**config.mk**
```make
export PLATFORM = ihp-sg13g2
export DESIGN_NAME = nibble_serial_alu_ctrl
export DESIGN_NICKNAME = d
export VERILOG_FILES = /design/src/rtl/nibble_serial_alu_ctrl_pkg.sv /design/src/rtl/nibble_serial_alu_ctrl_adder.sv /design/src/rtl/nibble_serial_alu_ctrl.sv
export SDC_FILE = /design/constraint.sdc
export NUM_CORES = 1
export LEC_CHECK = 0
export BUFFER_PORTS_ARGS = -buffer_cell sg13g2_buf_1
export CORE_MARGIN = 17
export CORE_UTILIZATION = 35
export CTS_CLUSTER_DIAMETER = 80
export CTS_CLUSTER_SIZE = 5
export DETAILED_ROUTE_END_ITERATION = 10
export PLACE_DENSITY = 0.63
export SLEW_MARGIN = 0
export SYNTH_ARGS = -nofsm -noshare
export SYNTH_HDL_FRONTEND = slang
export SYNTH_SLANG_ARGS = --single-unit
export TNS_END_PERCENT = 50
```
**constraint.sdc**
```tcl
create_clock -name clk -period 1.7 [get_ports clk]
set_input_delay 0.255 -clock clk [delete_from_list [all_inputs] [get_ports clk]]
set_output_delay 0.255 -clock clk [all_outputs]
set_load 0.005 [all_outputs]
```
**src/rtl/nibble_serial_alu_ctrl_pkg.sv**
```systemverilog
// Shared constants for the nibble-serial add/subtract sequencer.
package nibble_serial_alu_ctrl_pkg;

  localparam int NIBBLE_W = 4;

  localparam logic [1:0] ST_IDLE = 2'd0;
  localparam logic [1:0] ST_RUN  = 2'd1;
  localparam logic [1:0] ST_DONE = 2'd2;

endpackage

```
**src/rtl/nibble_serial_alu_ctrl_adder.sv**
```systemverilog
// 4-bit ripple adder with carry-in; exposes the carry into bit 3 so the
// caller can form two's-complement overflow on the final nibble.
module nibble_adder_cin
  import nibble_serial_alu_ctrl_pkg::*;
(
  input  logic [NIBBLE_W-1:0] a,
  input  logic [NIBBLE_W-1:0] b,
  input  logic                cin,
  output logic [NIBBLE_W-1:0] sum,
  output logic                cout,
  output logic                c3
);

  logic [NIBBLE_W:0] c;

  always_comb begin
    c    = '0;
    c[0] = cin;
    for (int i = 0; i < NIBBLE_W; i++) begin
      c[i+1] = (a[i] & b[i]) | (c[i] & (a[i] ^ b[i]));
    end
  end

  assign sum  = a ^ b ^ c[NIBBLE_W-1:0];
  assign cout = c[NIBBLE_W];
  assign c3   = c[NIBBLE_W-1];

endmodule

```
**src/rtl/nibble_serial_alu_ctrl.sv**
```systemverilog
// Multi-precision add/subtract sequencer: one shared 4-bit adder, one nibble
// per clock, LSB first, with the carry held in a flop between cycles.
//
// state | meaning
// IDLE  | waiting for start; result/co/overflow hold last operation
// RUN   | one nibble per clock through the shared adder
// DONE  | one-cycle completion pulse, start ignored
module nibble_serial_alu_ctrl
  import nibble_serial_alu_ctrl_pkg::*;
#(
  parameter int NIBBLES = 4
) (
  input  logic                        clk,
  input  logic                        reset,
  input  logic                        start,
  input  logic                        sub,
  input  logic [NIBBLE_W*NIBBLES-1:0] a,
  input  logic [NIBBLE_W*NIBBLES-1:0] b,
  output logic                        busy,
  output logic                        done,
  output logic [NIBBLE_W*NIBBLES-1:0] result,
  output logic                        co,
  output logic                        overflow
);

  localparam int W     = NIBBLE_W * NIBBLES;
  localparam int IDX_W = (NIBBLES > 1) ? $clog2(NIBBLES) : 1;
  localparam logic [IDX_W-1:0] LAST_IDX = IDX_W'(NIBBLES - 1);

  logic [1:0]          state;
  logic [IDX_W-1:0]    index;
  logic                carry;
  logic                sub_q;
  logic [W-1:0]        a_q;
  logic [W-1:0]        b_q;
  logic [NIBBLE_W-1:0] a_nib;
  logic [NIBBLE_W-1:0] b_nib;
  logic [NIBBLE_W-1:0] sum;
  logic                cout;
  logic                c3;

  // Subtraction is a + ~b + 1: b is inverted here, the +1 is the initial carry.
  assign a_nib = a_q[index*NIBBLE_W +: NIBBLE_W];
  assign b_nib = b_q[index*NIBBLE_W +: NIBBLE_W] ^ {NIBBLE_W{sub_q}};

  nibble_adder_cin u_adder (
    .a    (a_nib),
    .b    (b_nib),
    .cin  (carry),
    .sum  (sum),
    .cout (cout),
    .c3   (c3)
  );

  always_ff @(posedge clk or posedge reset) begin
    if (reset) begin
      state    <= ST_IDLE;
      index    <= '0;
      carry    <= 1'b0;
      sub_q    <= 1'b0;
      a_q      <= '0;
      b_q      <= '0;
      result   <= '0;
      co       <= 1'b0;
      overflow <= 1'b0;
    end else begin
      case (state)
        ST_IDLE: begin
          if (start) begin
            a_q   <= a;
            b_q   <= b;
            sub_q <= sub;
            carry <= sub;
            index <= '0;
            state <= ST_RUN;
          end
        end
        ST_RUN: begin
          result[index*NIBBLE_W +: NIBBLE_W] <= sum;
          carry <= cout;
          index <= index + 1'b1;
          if (index == LAST_IDX) begin
            co       <= cout;
            overflow <= c3 ^ cout;
            state    <= ST_DONE;
          end
        end
        ST_DONE: state <= ST_IDLE;
        default: state <= ST_IDLE;
      endcase
    end
  end

  assign busy = (state == ST_RUN) || (state == ST_DONE);
  assign done = (state == ST_DONE);

endmodule

```
==> metrics, run 1 <==
type of the tightest min-delay check=in -> reg; total length of routed wires=8370 µm; routed via count=1,879; row count=31; number of max-fanout violations in the final report=0; setup slack at placement=71.4 ps; initial antenna violation count=0; final hold violation count=0; r2r setup slk=130 ps; most frequent cell after synthesis=sg13g2_dfrbpq_1; Synth Area per Inst=22.8 µm²; fraction of post-synthesis cell area in the top cell type by area=0.549; Buf/Inv on CP=1; reg-to-reg endpoint=result[10]; status=completed; detail-routed via count per cell=6.28; Detail Route Metal4 WL=125 µm; relative slew slack=0.864; Crit Path Class=reg -> reg; post-detailed-route DRC marker count=0; Tightest Pin Transition=341 ps; slowest cell on the critical path=sg13g2_mux4_1; clock insertion delay at the later pin of the skew report=240 ps; Well-Tap Cells=0; Num CTS Buffers=9; total routed wire length on the Metal2 layer=4120 µm; Final Slew Violations=0; total of hold buffers inserted after clock tree synthesis=0; RSZ-0062 raised after global routing=no; flop and latch count out of synthesis=56; Max clock buf depth=2; total global-route track usage=0.0502; total Metal3 wirelength after detailed routing=4120 µm; pin count of the biggest net entering global routing=9; total of max-cap violations=0; vias in the first global route=2,095; critical path endpoint=result[10]; final sum of negative setup slack=0 ps; critical path fanouts, max=7; Worst-path clk slew=50 ps; Top delay family on crit path=multiplexers; total global routing overflow=0; number of warning messages in the yosys log=1; Fmax=0.637 GHz; CTS Root Cell=sg13g2_buf_4; Final ANT Viol Nets=0; final layout net count=337; post-route clock period utilization=0.923; starting density of the core=0.358; count of H-tree levels built during CTS=3; number of iterations in the first detailed-routing pass=4; HPWL Detailed=6760 µm; final number of setup-violating endpoints=0; R2R cell count=7; post-synthesis cell type count=29; most instantiated cells after synthesis=sg13g2_dfrbpq_1 (56), sg13g2_mux2_1 (48), sg13g2_nand2_1 (11); reg-to-reg startpoint=index[1]; die boundary height=153 µm; sequential area share after synthesis=0.549; ant diodes=0; cell depth of the worst setup path=7; total number of clock tree sinks=56; Mapped Nets=255; Critical Path, Cell by Cell=mux4_1 -> a21o_1 -> a21oi_1 -> o21ai_1 -> xnor2_1 -> buf_2 -> mux2_1; area of the core=13,900 µm²; final weighted congestion of routability-driven global placement=0.489; Iteration-0 DRC Markers=105; Setup WS post-layout=130 ps; drt wl/cell=28.0 µm; quantity of I/O buffers inserted on ports=55; Synth Instances=219; top cells by area, synth=sg13g2_dfrbpq_1 (55%), sg13g2_mux2_1 (17%), sg13g2_mux4_1 (6.1%); global-route wire length before repair=13,300 µm; area added between synthesis and finish=12.0%; fin crit period=1570 ps; Clock Skews=9.19 ps; width of the die=153 µm; Crit path required time=1820 ps; leading register cell type out of synthesis=sg13g2_dfrbpq_1; Worst Setup SP=index[1]; CP startpoint kind=flop; Yosys top cell by area=sg13g2_dfrbpq_1; Die Footprint=23,600 µm²; signal arrival time at the worst endpoint=1690 ps; boundary pin count=56; endpoint class of the critical path=flop; fraction of final layout cells with drive strength greater than 1=0.0468; final-layout fill cell count=849; cell area after synthesis=5000 µm²; TritonCTS clock tree=built; Slowest Stage Delay on Critical Path=380 ps
-- registers in the layout, indices dropped and copies added (netlist names) --
name      count
co            1
a_q          16
carry         1
result       16
sub_q         1
state         2
b_q          16
index         2
overflow      1
-- worst register-to-register path, stage delays in order, from the launching register on --
cell	delay, ps
sg13g2_dfrbpq_1	330
sg13g2_mux4_1	380
sg13g2_a21o_1	160
sg13g2_a21oi_1	90
sg13g2_o21ai_1	160
sg13g2_xnor2_1	130
sg13g2_buf_2	100
sg13g2_mux2_1	110
-- cells in the final DEF, fill, tap and decap left out, types with 3 or more instances in the layout --
master and count:
sg13g2_a221oi_1 4, sg13g2_or2_1 4, sg13g2_inv_1 10, sg13g2_xnor2_1 9, sg13g2_nand2b_1 6, sg13g2_a21oi_1 3, sg13g2_buf_1 77, sg13g2_nand2_1 11
sg13g2_nor3_1 4, sg13g2_dfrbpq_1 55, sg13g2_a22oi_1 6, sg13g2_nand3_1 9, sg13g2_nor2b_1 3, sg13g2_o21ai_1 5, sg13g2_buf_4 11, sg13g2_a21o_1 3
sg13g2_mux2_1 48, sg13g2_mux4_1 8, sg13g2_nor2_1 8
-- how the worst min path moves through the flow --
stage / from / to / slack [ps] / cells after the start
after floorplan: a_q[10] / a_q[10] / 300 / 1
after global placement: a_q[2] / a_q[2] / 310 / 1
after detailed placement: result[1] / result[1] / 310 / 1
after CTS: a[6] / a_q[6] / 190 / 2
after global routing: b[4] / b_q[4] / 180 / 2
final: a[6] / a_q[6] / 200 / 2
-- layer usage --
layer	track usage	vias to the layer above	part of all wire
Metal2	0.116	849	0.49
Metal4	0	0	0.015
Metal1	-	999	-
Metal3	0.0872	31	0.49
Metal5	0	-	0
-- repair_timing --
item / in CTS / in global routing
setup endpoints to repair: 0 / 8
hold endpoints to repair: 0 / 0
setup buffers: 0 / 2
resized for setup: 0 / 1
-- cell type report --
| cell class | count | area [µm²] | area share |
|---|---|---|---|
| clock buffer | 9 | 131 | 0.0233 |
| multi-input combinational | 143 | 2060 | 0.368 |
| inverter | 10 | 54.4 | 0.00972 |
| timing repair buffer | 81 | 606 | 0.108 |
| sequential | 56 | 2750 | 0.490 |
-- metrics by stage --
step	utilization	std cells	hold WS (ps)	cell area, µm²
3_5_place_dp	0.390	288	308	5440
6_report	0.401	299	201	5600
3_3_place_gp	0.390	288	311	5440
4_1_cts	0.399	297	187	5570
2_1_floorplan	-	219	299	5000
5_1_grt	0.401	299	178	5600
-- kinds of logic (layout without fill, tap and decap cells) --
kind of cell,count (synthesis),in the layout,synth area share
and+or+nand+nor,55,55,0.0984
AOI/OAI and AO/OA,21,21,0.0468
buffers and inverters,20,100,0.0385
muxes,56,56,0.235
DFF,56,56,0.549
xor gates and xnor gates,11,11,0.0320
Power of run 1 is not shown: default switching activity piles up to over one toggle a cycle in this logic, so the estimate is an artifact.
==> inputs of run 2 (changes only) <==
--- a/config.mk
+++ b/config.mk
@@ -11,8 +11,10 @@
 export CTS_CLUSTER_DIAMETER = 80
 export CTS_CLUSTER_SIZE = 5
 export DETAILED_ROUTE_END_ITERATION = 10
+export MAX_ROUTING_LAYER = Metal4
 export PLACE_DENSITY = 0.63
-export SLEW_MARGIN = 0
+export SETUP_SLACK_MARGIN = 0.4
+export SLEW_MARGIN = 30
 export SYNTH_ARGS = -nofsm -noshare
 export SYNTH_HDL_FRONTEND = slang
 export SYNTH_SLANG_ARGS = --single-unit
==> run 2 against run 1 <==
Critical endpoint is now result[7]. Die area did not move. Fmax rose by 14%. Flip-flop and latch count did not move. Cell area increased by 3.6%. First-iteration DRC count decreased by 4.8%. Sequential share of layout area shrank 1.7 points. Cell count increased by 6.0%. Global-route usage grew 2.2 points. Worst setup slack better by 190 ps. Highest routed layer unchanged.
==> metrics, run 2 (same netlist as run 1, synthesis figures left out) <==
post-detailed-route DRC marker count=0 (unchanged); r2r setup slk=320 ps (+190 ps); RSZ-0062 raised after global routing=yes; number of max-fanout violations in the final report=0 (unchanged); Buf/Inv on CP=3 (+2); critical path fanouts, max=6 (-1); total number of clock tree sinks=56 (unchanged); HPWL Detailed=6780 µm (+0.19%); initial antenna violation count=0 (unchanged); area of the core=13,900 µm² (unchanged); die boundary height=153 µm (unchanged); total of hold buffers inserted after clock tree synthesis=0 (unchanged); Min Hold Slack=197 ps (-4.13 ps); Crit Path Class=reg -> reg; Clock Skews=9.57 ps (+0.374 ps); slowest cell on the critical path=sg13g2_dfrbpq_2; total of max-cap violations=0 (unchanged); CTS Root Cell=sg13g2_buf_4; most frequent standard cell in the layout excluding fill and tap cells=sg13g2_buf_1; Die Footprint=23,600 µm² (unchanged); signal arrival time at the worst endpoint=1500 ps (-190 ps); area added between synthesis and finish=16.1%; vias in the first global route=2,102 (+0.33%); clock insertion delay at the later pin of the skew report=240 ps (about the same); post-route clock period utilization=0.809 (-0.114); Max clock buf depth=2 (unchanged); critical path endpoint=result[7]; global-route wire length before repair=13,800 µm (+3.1%); Worst-path clk slew=60 ps (about the same); reg-to-reg endpoint=result[7]; final sum of negative setup slack=0 ps (unchanged); row count=31 (unchanged); CP startpoint kind=flop; total global routing overflow=0 (unchanged); fraction of final layout cells with drive strength greater than 1=0.0852 (+0.0384); largest registers=a_q: 16 flops, b_q: 16 flops, result: 16 flops; pin count of the biggest net entering global routing=9 (unchanged); total length of routed wires=8680 µm (+3.7%); final-layout fill cell count=828 (-2.5%); total global-route track usage=0.0726 (+0.0225); Fmax=0.727 GHz (+14%); reg-to-reg startpoint=index[0]; Final Slew Violations=0 (unchanged); detail-routed via count per cell=6.07 (-3.5%); final hold violation count=0 (unchanged); width of the die=153 µm (unchanged); final weighted congestion of routability-driven global placement=0.609 (+25%); ant diodes=0 (unchanged); Final ANT Viol Nets=0 (unchanged); TritonCTS clock tree=built; relative slew slack=0.879 (+0.0146); number of iterations in the first detailed-routing pass=4 (unchanged); Well-Tap Cells=0 (unchanged); most used cells in the layout excluding fill and tap cells=sg13g2_buf_1 (85), sg13g2_dfrbpq_1 (54), sg13g2_mux2_1 (48); status=completed; endpoint class of the critical path=flop; Critical Path, Cell by Cell=buf_8 -> mux4_1 -> or2_1 -> a22oi_1 -> buf_1 -> o21ai_1 -> buf_2 -> mux2_1 -> nand2_1; fin crit period=1380 ps (-194 ps); boundary pin count=56 (unchanged); type of the tightest min-delay check=in -> reg; Num CTS Buffers=9 (unchanged); routed via count=1,923 (+2.3%); quantity of I/O buffers inserted on ports=55 (unchanged); Worst Setup SP=index[0]; Tightest Pin Transition=305 ps (-36.6 ps); Slowest Stage Delay on Critical Path=270 ps (-110 ps); fraction of the core area covered by cells at the end of the flow=0.416 (+0.0146); count of H-tree levels built during CTS=3 (unchanged); Crit path required time=1820 ps (about the same); Top delay family on crit path=multiplexers; final number of setup-violating endpoints=0 (unchanged); R2R cell count=9 (+2); drt wl/cell=27.4 µm (-2.2%); cell depth of the worst setup path=9 (+2); starting density of the core=0.358 (unchanged); Iteration-0 DRC Markers=100 (-4.8%); final layout net count=355 (+5.3%)
-- run 2: cell count changes in the layout (fill, tap and decap cells not counted), sizes merged --
cell  change
buf      +18
-- run 2: worst min-delay path by stage --
stage / slack (ps) / end / from / cells past startpoint
after floorplan: 300 / a_q[10] / a_q[10] / 1
after global placement: 310 / result[8] / result[8] / 1
after detailed placement: 310 / result[0] / result[0] / 1
after CTS: 180 / a_q[6] / a[6] / 2
after global routing: 170 / b_q[12] / b[12] / 2
final: 200 / a_q[6] / a[6] / 2
-- run 2: area by class of cell --
type	count	area [µm²]	share of cell area
Sequential cell	56	2750	0.474
Timing Repair Buffer	99	798	0.138
Inverter	10	56.2	0.00970
Multi-Input combinational cell	143	2070	0.357
Clock buffer	9	131	0.0225
-- run 2: repair_timing --
action,in CTS,in global routing
gates resized for setup,17,0
setup buffers,16,1
endpoints found under the setup margin,19,19
pin swaps,12,2
-- run 2: metrics by stage --
stage / instance area [µm²] / instances / setup WS, ps
global placement: 5460 / 291 / 159
floorplan: 5000 / 219 / 325
finish: 5800 / 317 / 324
global route: 5800 / 317 / 222
detailed placement: 5460 / 291 / 91.6
CTS: 5790 / 316 / 311
-- run 2: layer usage --
metal	global-route usage	vias up	routed length (µm)
Metal5	-	-	0
Metal4	0.000581	0	153
Metal3	0.0825	25	3920
Metal2	0.132	856	4610
Metal1	-	1042	-
Power of run 2 is left out for the same reason.
==> inputs of run 3 (changes only) <==
--- a/config.mk
+++ b/config.mk
@@ -12,7 +12,7 @@
 export CTS_CLUSTER_SIZE = 5
 export DETAILED_ROUTE_END_ITERATION = 10
 export MAX_ROUTING_LAYER = Metal4
-export PLACE_DENSITY = 0.63
+export PLACE_DENSITY = 0.65
 export SETUP_SLACK_MARGIN = 0.4
 export SLEW_MARGIN = 30
 export SYNTH_ARGS = -nofsm -noshare
==> constraint.sdc (replaced) <==
create_clock -name clk -period 1.2 [get_ports clk]
set_input_delay 0.18 -clock clk [delete_from_list [all_inputs] [get_ports clk]]
set_output_delay 0.18 -clock clk [all_outputs]
set_load 0.005 [all_outputs]
==> run 3 against run 2 <==
The run now ends with negative setup slack unresolved. Flip-flop and latch count did not move. Largest cell class unchanged. Via count up 6.1%. Sequential share of layout area down 3.9 points. Count of clock-buffer cells in the layout rose by 7. Highest routed layer unchanged. Critical path type unchanged.
==> metrics, run 3 (same netlist as run 1, synthesis figures left out) <==
Clock Skews=10.2 ps (+0.648 ps); type of the tightest min-delay check=in -> reg; RSZ-0062 raised after global routing=yes; clock insertion delay at the later pin of the skew report=240 ps (about the same); Max clock buf depth=2 (unchanged); total length of routed wires=9070 µm (+4.5%); number of iterations in the first detailed-routing pass=4 (unchanged); Final Slew Violations=0 (unchanged); Min Hold Slack=123 ps (-74.1 ps); vias in the first global route=2,201 (+4.7%); Worst-path clk slew=60 ps (about the same); relative slew slack=0.919 (+0.0408); post-route clock period utilization=1.20 (+0.390); global-route wire length before repair=14,300 µm (+3.7%); beginning of the worst hold path=b[11]; Setup WS post-layout=-239 ps (-563 ps); Worst Setup SP=index[0]; boundary pin count=56 (unchanged); status=finished, violations left; total Metal3 wirelength after detailed routing=4060 µm (+3.8%); failing checks=negative setup slack; Layout Cell Area excl Fill=6330 µm² (+9.1%); total global-route track usage=0.0756 (+0.00293); count of H-tree levels built during CTS=3 (unchanged); die boundary height=153 µm (unchanged); most frequent standard cell in the layout excluding fill and tap cells=sg13g2_buf_1; initial antenna violation count=0 (unchanged); total of max-cap violations=0 (unchanged); final weighted congestion of routability-driven global placement=0.614 (+0.95%); Fmax=0.695 GHz (-4.4%); Iteration-0 DRC Markers=124 (+24%); Detail Route Metal4 WL=203 µm (+33%); detail-routed via count per cell=5.83 (-3.9%); Crit path required time=1330 ps (-490 ps); CP startpoint kind=flop; slowest cell on the critical path=sg13g2_dfrbpq_2; reg-to-reg startpoint=index[0]; final layout net count=381 (+7.3%); routed via count=2,041 (+6.1%); final sum of negative setup slack=-3080 ps (-3080 ps); Crit Path Class=reg -> reg; final hold violation count=0 (unchanged); Critical Path, Cell by Cell=buf_8 -> buf_16 -> mux4_1 -> nand2b_1 -> a22oi_1 -> o21ai_1 -> buf_1 -> a221oi_1 -> nor2_1; pin count of the biggest net entering global routing=9 (unchanged); signal arrival time at the worst endpoint=1570 ps (+70 ps); fraction of final layout cells with drive strength greater than 1=0.137 (+0.0520); drt wl/cell=25.9 µm (-5.3%); CTS Root Cell=sg13g2_buf_4; Die Footprint=23,600 µm² (unchanged); ant diodes=0 (unchanged); width of the die=153 µm (unchanged); TritonCTS clock tree=built; post-detailed-route DRC marker count=0 (unchanged); most used cells in the layout excluding fill and tap cells=sg13g2_buf_1 (100), sg13g2_dfrbpq_1 (53), sg13g2_mux2_1 (48); number of max-fanout violations in the final report=0 (unchanged); area added between synthesis and finish=26.7%; Tightest Pin Transition=202 ps (-102 ps); critical path fanouts, max=5 (-1); starting density of the core=0.358 (unchanged); total global routing overflow=0 (unchanged); placed inst area=5800 µm² (+6.3%); total routed wire length on the Metal2 layer=4800 µm (+4.3%); fin crit period=1440 ps (+62.8 ps); area of the core=13,900 µm² (unchanged); Final ANT Viol Nets=0 (unchanged); total number of clock tree sinks=56 (unchanged); quantity of I/O buffers inserted on ports=55 (unchanged); Num CTS Buffers=9 (unchanged); final number of setup-violating endpoints=19 (+19); largest registers=a_q: 16 flops, b_q: 16 flops, result: 16 flops; Well-Tap Cells=0 (unchanged); HPWL Detailed=6930 µm (+2.3%); Slowest Stage Delay on Critical Path=240 ps (-30 ps); endpoint class of the critical path=flop; row count=31 (unchanged)
-- run 3: final cells by class --
| type | instances | area, µm² |
|---|---|---|
| Timing Repair Buffer | 125 | 1260 |
| Inverter | 10 | 61.7 |
| Fill cell | 814 | 7620 |
| Clock buffer | 16 | 181 |
| Multi-Input combinational cell | 143 | 2070 |
| Sequential cell | 56 | 2750 |
-- run 3: per-layer routing --
| metal | track usage | share of wire |
|---|---|---|
| Metal5 | - | 0 |
| Metal4 | 0 | 0.022 |
| Metal3 | 0.0924 | 0.45 |
| Metal2 | 0.129 | 0.53 |
-- run 3: what timing repair did --
action | 4_1_cts | 5_1_grt
endpoints found under the setup margin | 57 | 58
endpoints found under the hold margin | 0 | 0
resized for setup | 19 | 13
setup buffers | 6 | 5
hold buffers | 0 | 0
pin swaps | 8 | 9
-- run 3: worst paths after layout --
kind / end / slack, ps / cells after the start
setup / recovery: co / -240 / 9
hold / removal: b_q[11] / 120 / 2
setup reg to reg: co / -240 / 9
hold reg to reg: result[0] / 320 / 1
max in group asynchronous: b_q[13] / 660 / 4
min in group asynchronous: a_q[8] / 180 / 2
-- run 3: worst max-delay path, delay by kind of cell, from the launching register on --
kind | cells | cell delay [ps]
AO/OA/AOI/OAI | 3 | 410
buffers and inverters | 3 | 290
flip-flops | 1 | 240
AND/OR/NAND/NOR | 2 | 200
multiplexers | 1 | 190
-- run 3: metrics by stage --
| stage | instances | util | setup WS (ps) |
|---|---|---|---|
| CTS | 345 | 0.444 | -199 |
| finish | 350 | 0.454 | -239 |
| detailed placement | 323 | 0.416 | -241 |
| global route | 350 | 0.454 | -296 |
| global placement | 323 | 0.416 | -167 |
| floorplan | 219 | - | -139 |
Power of run 3 is left out for the same reason.
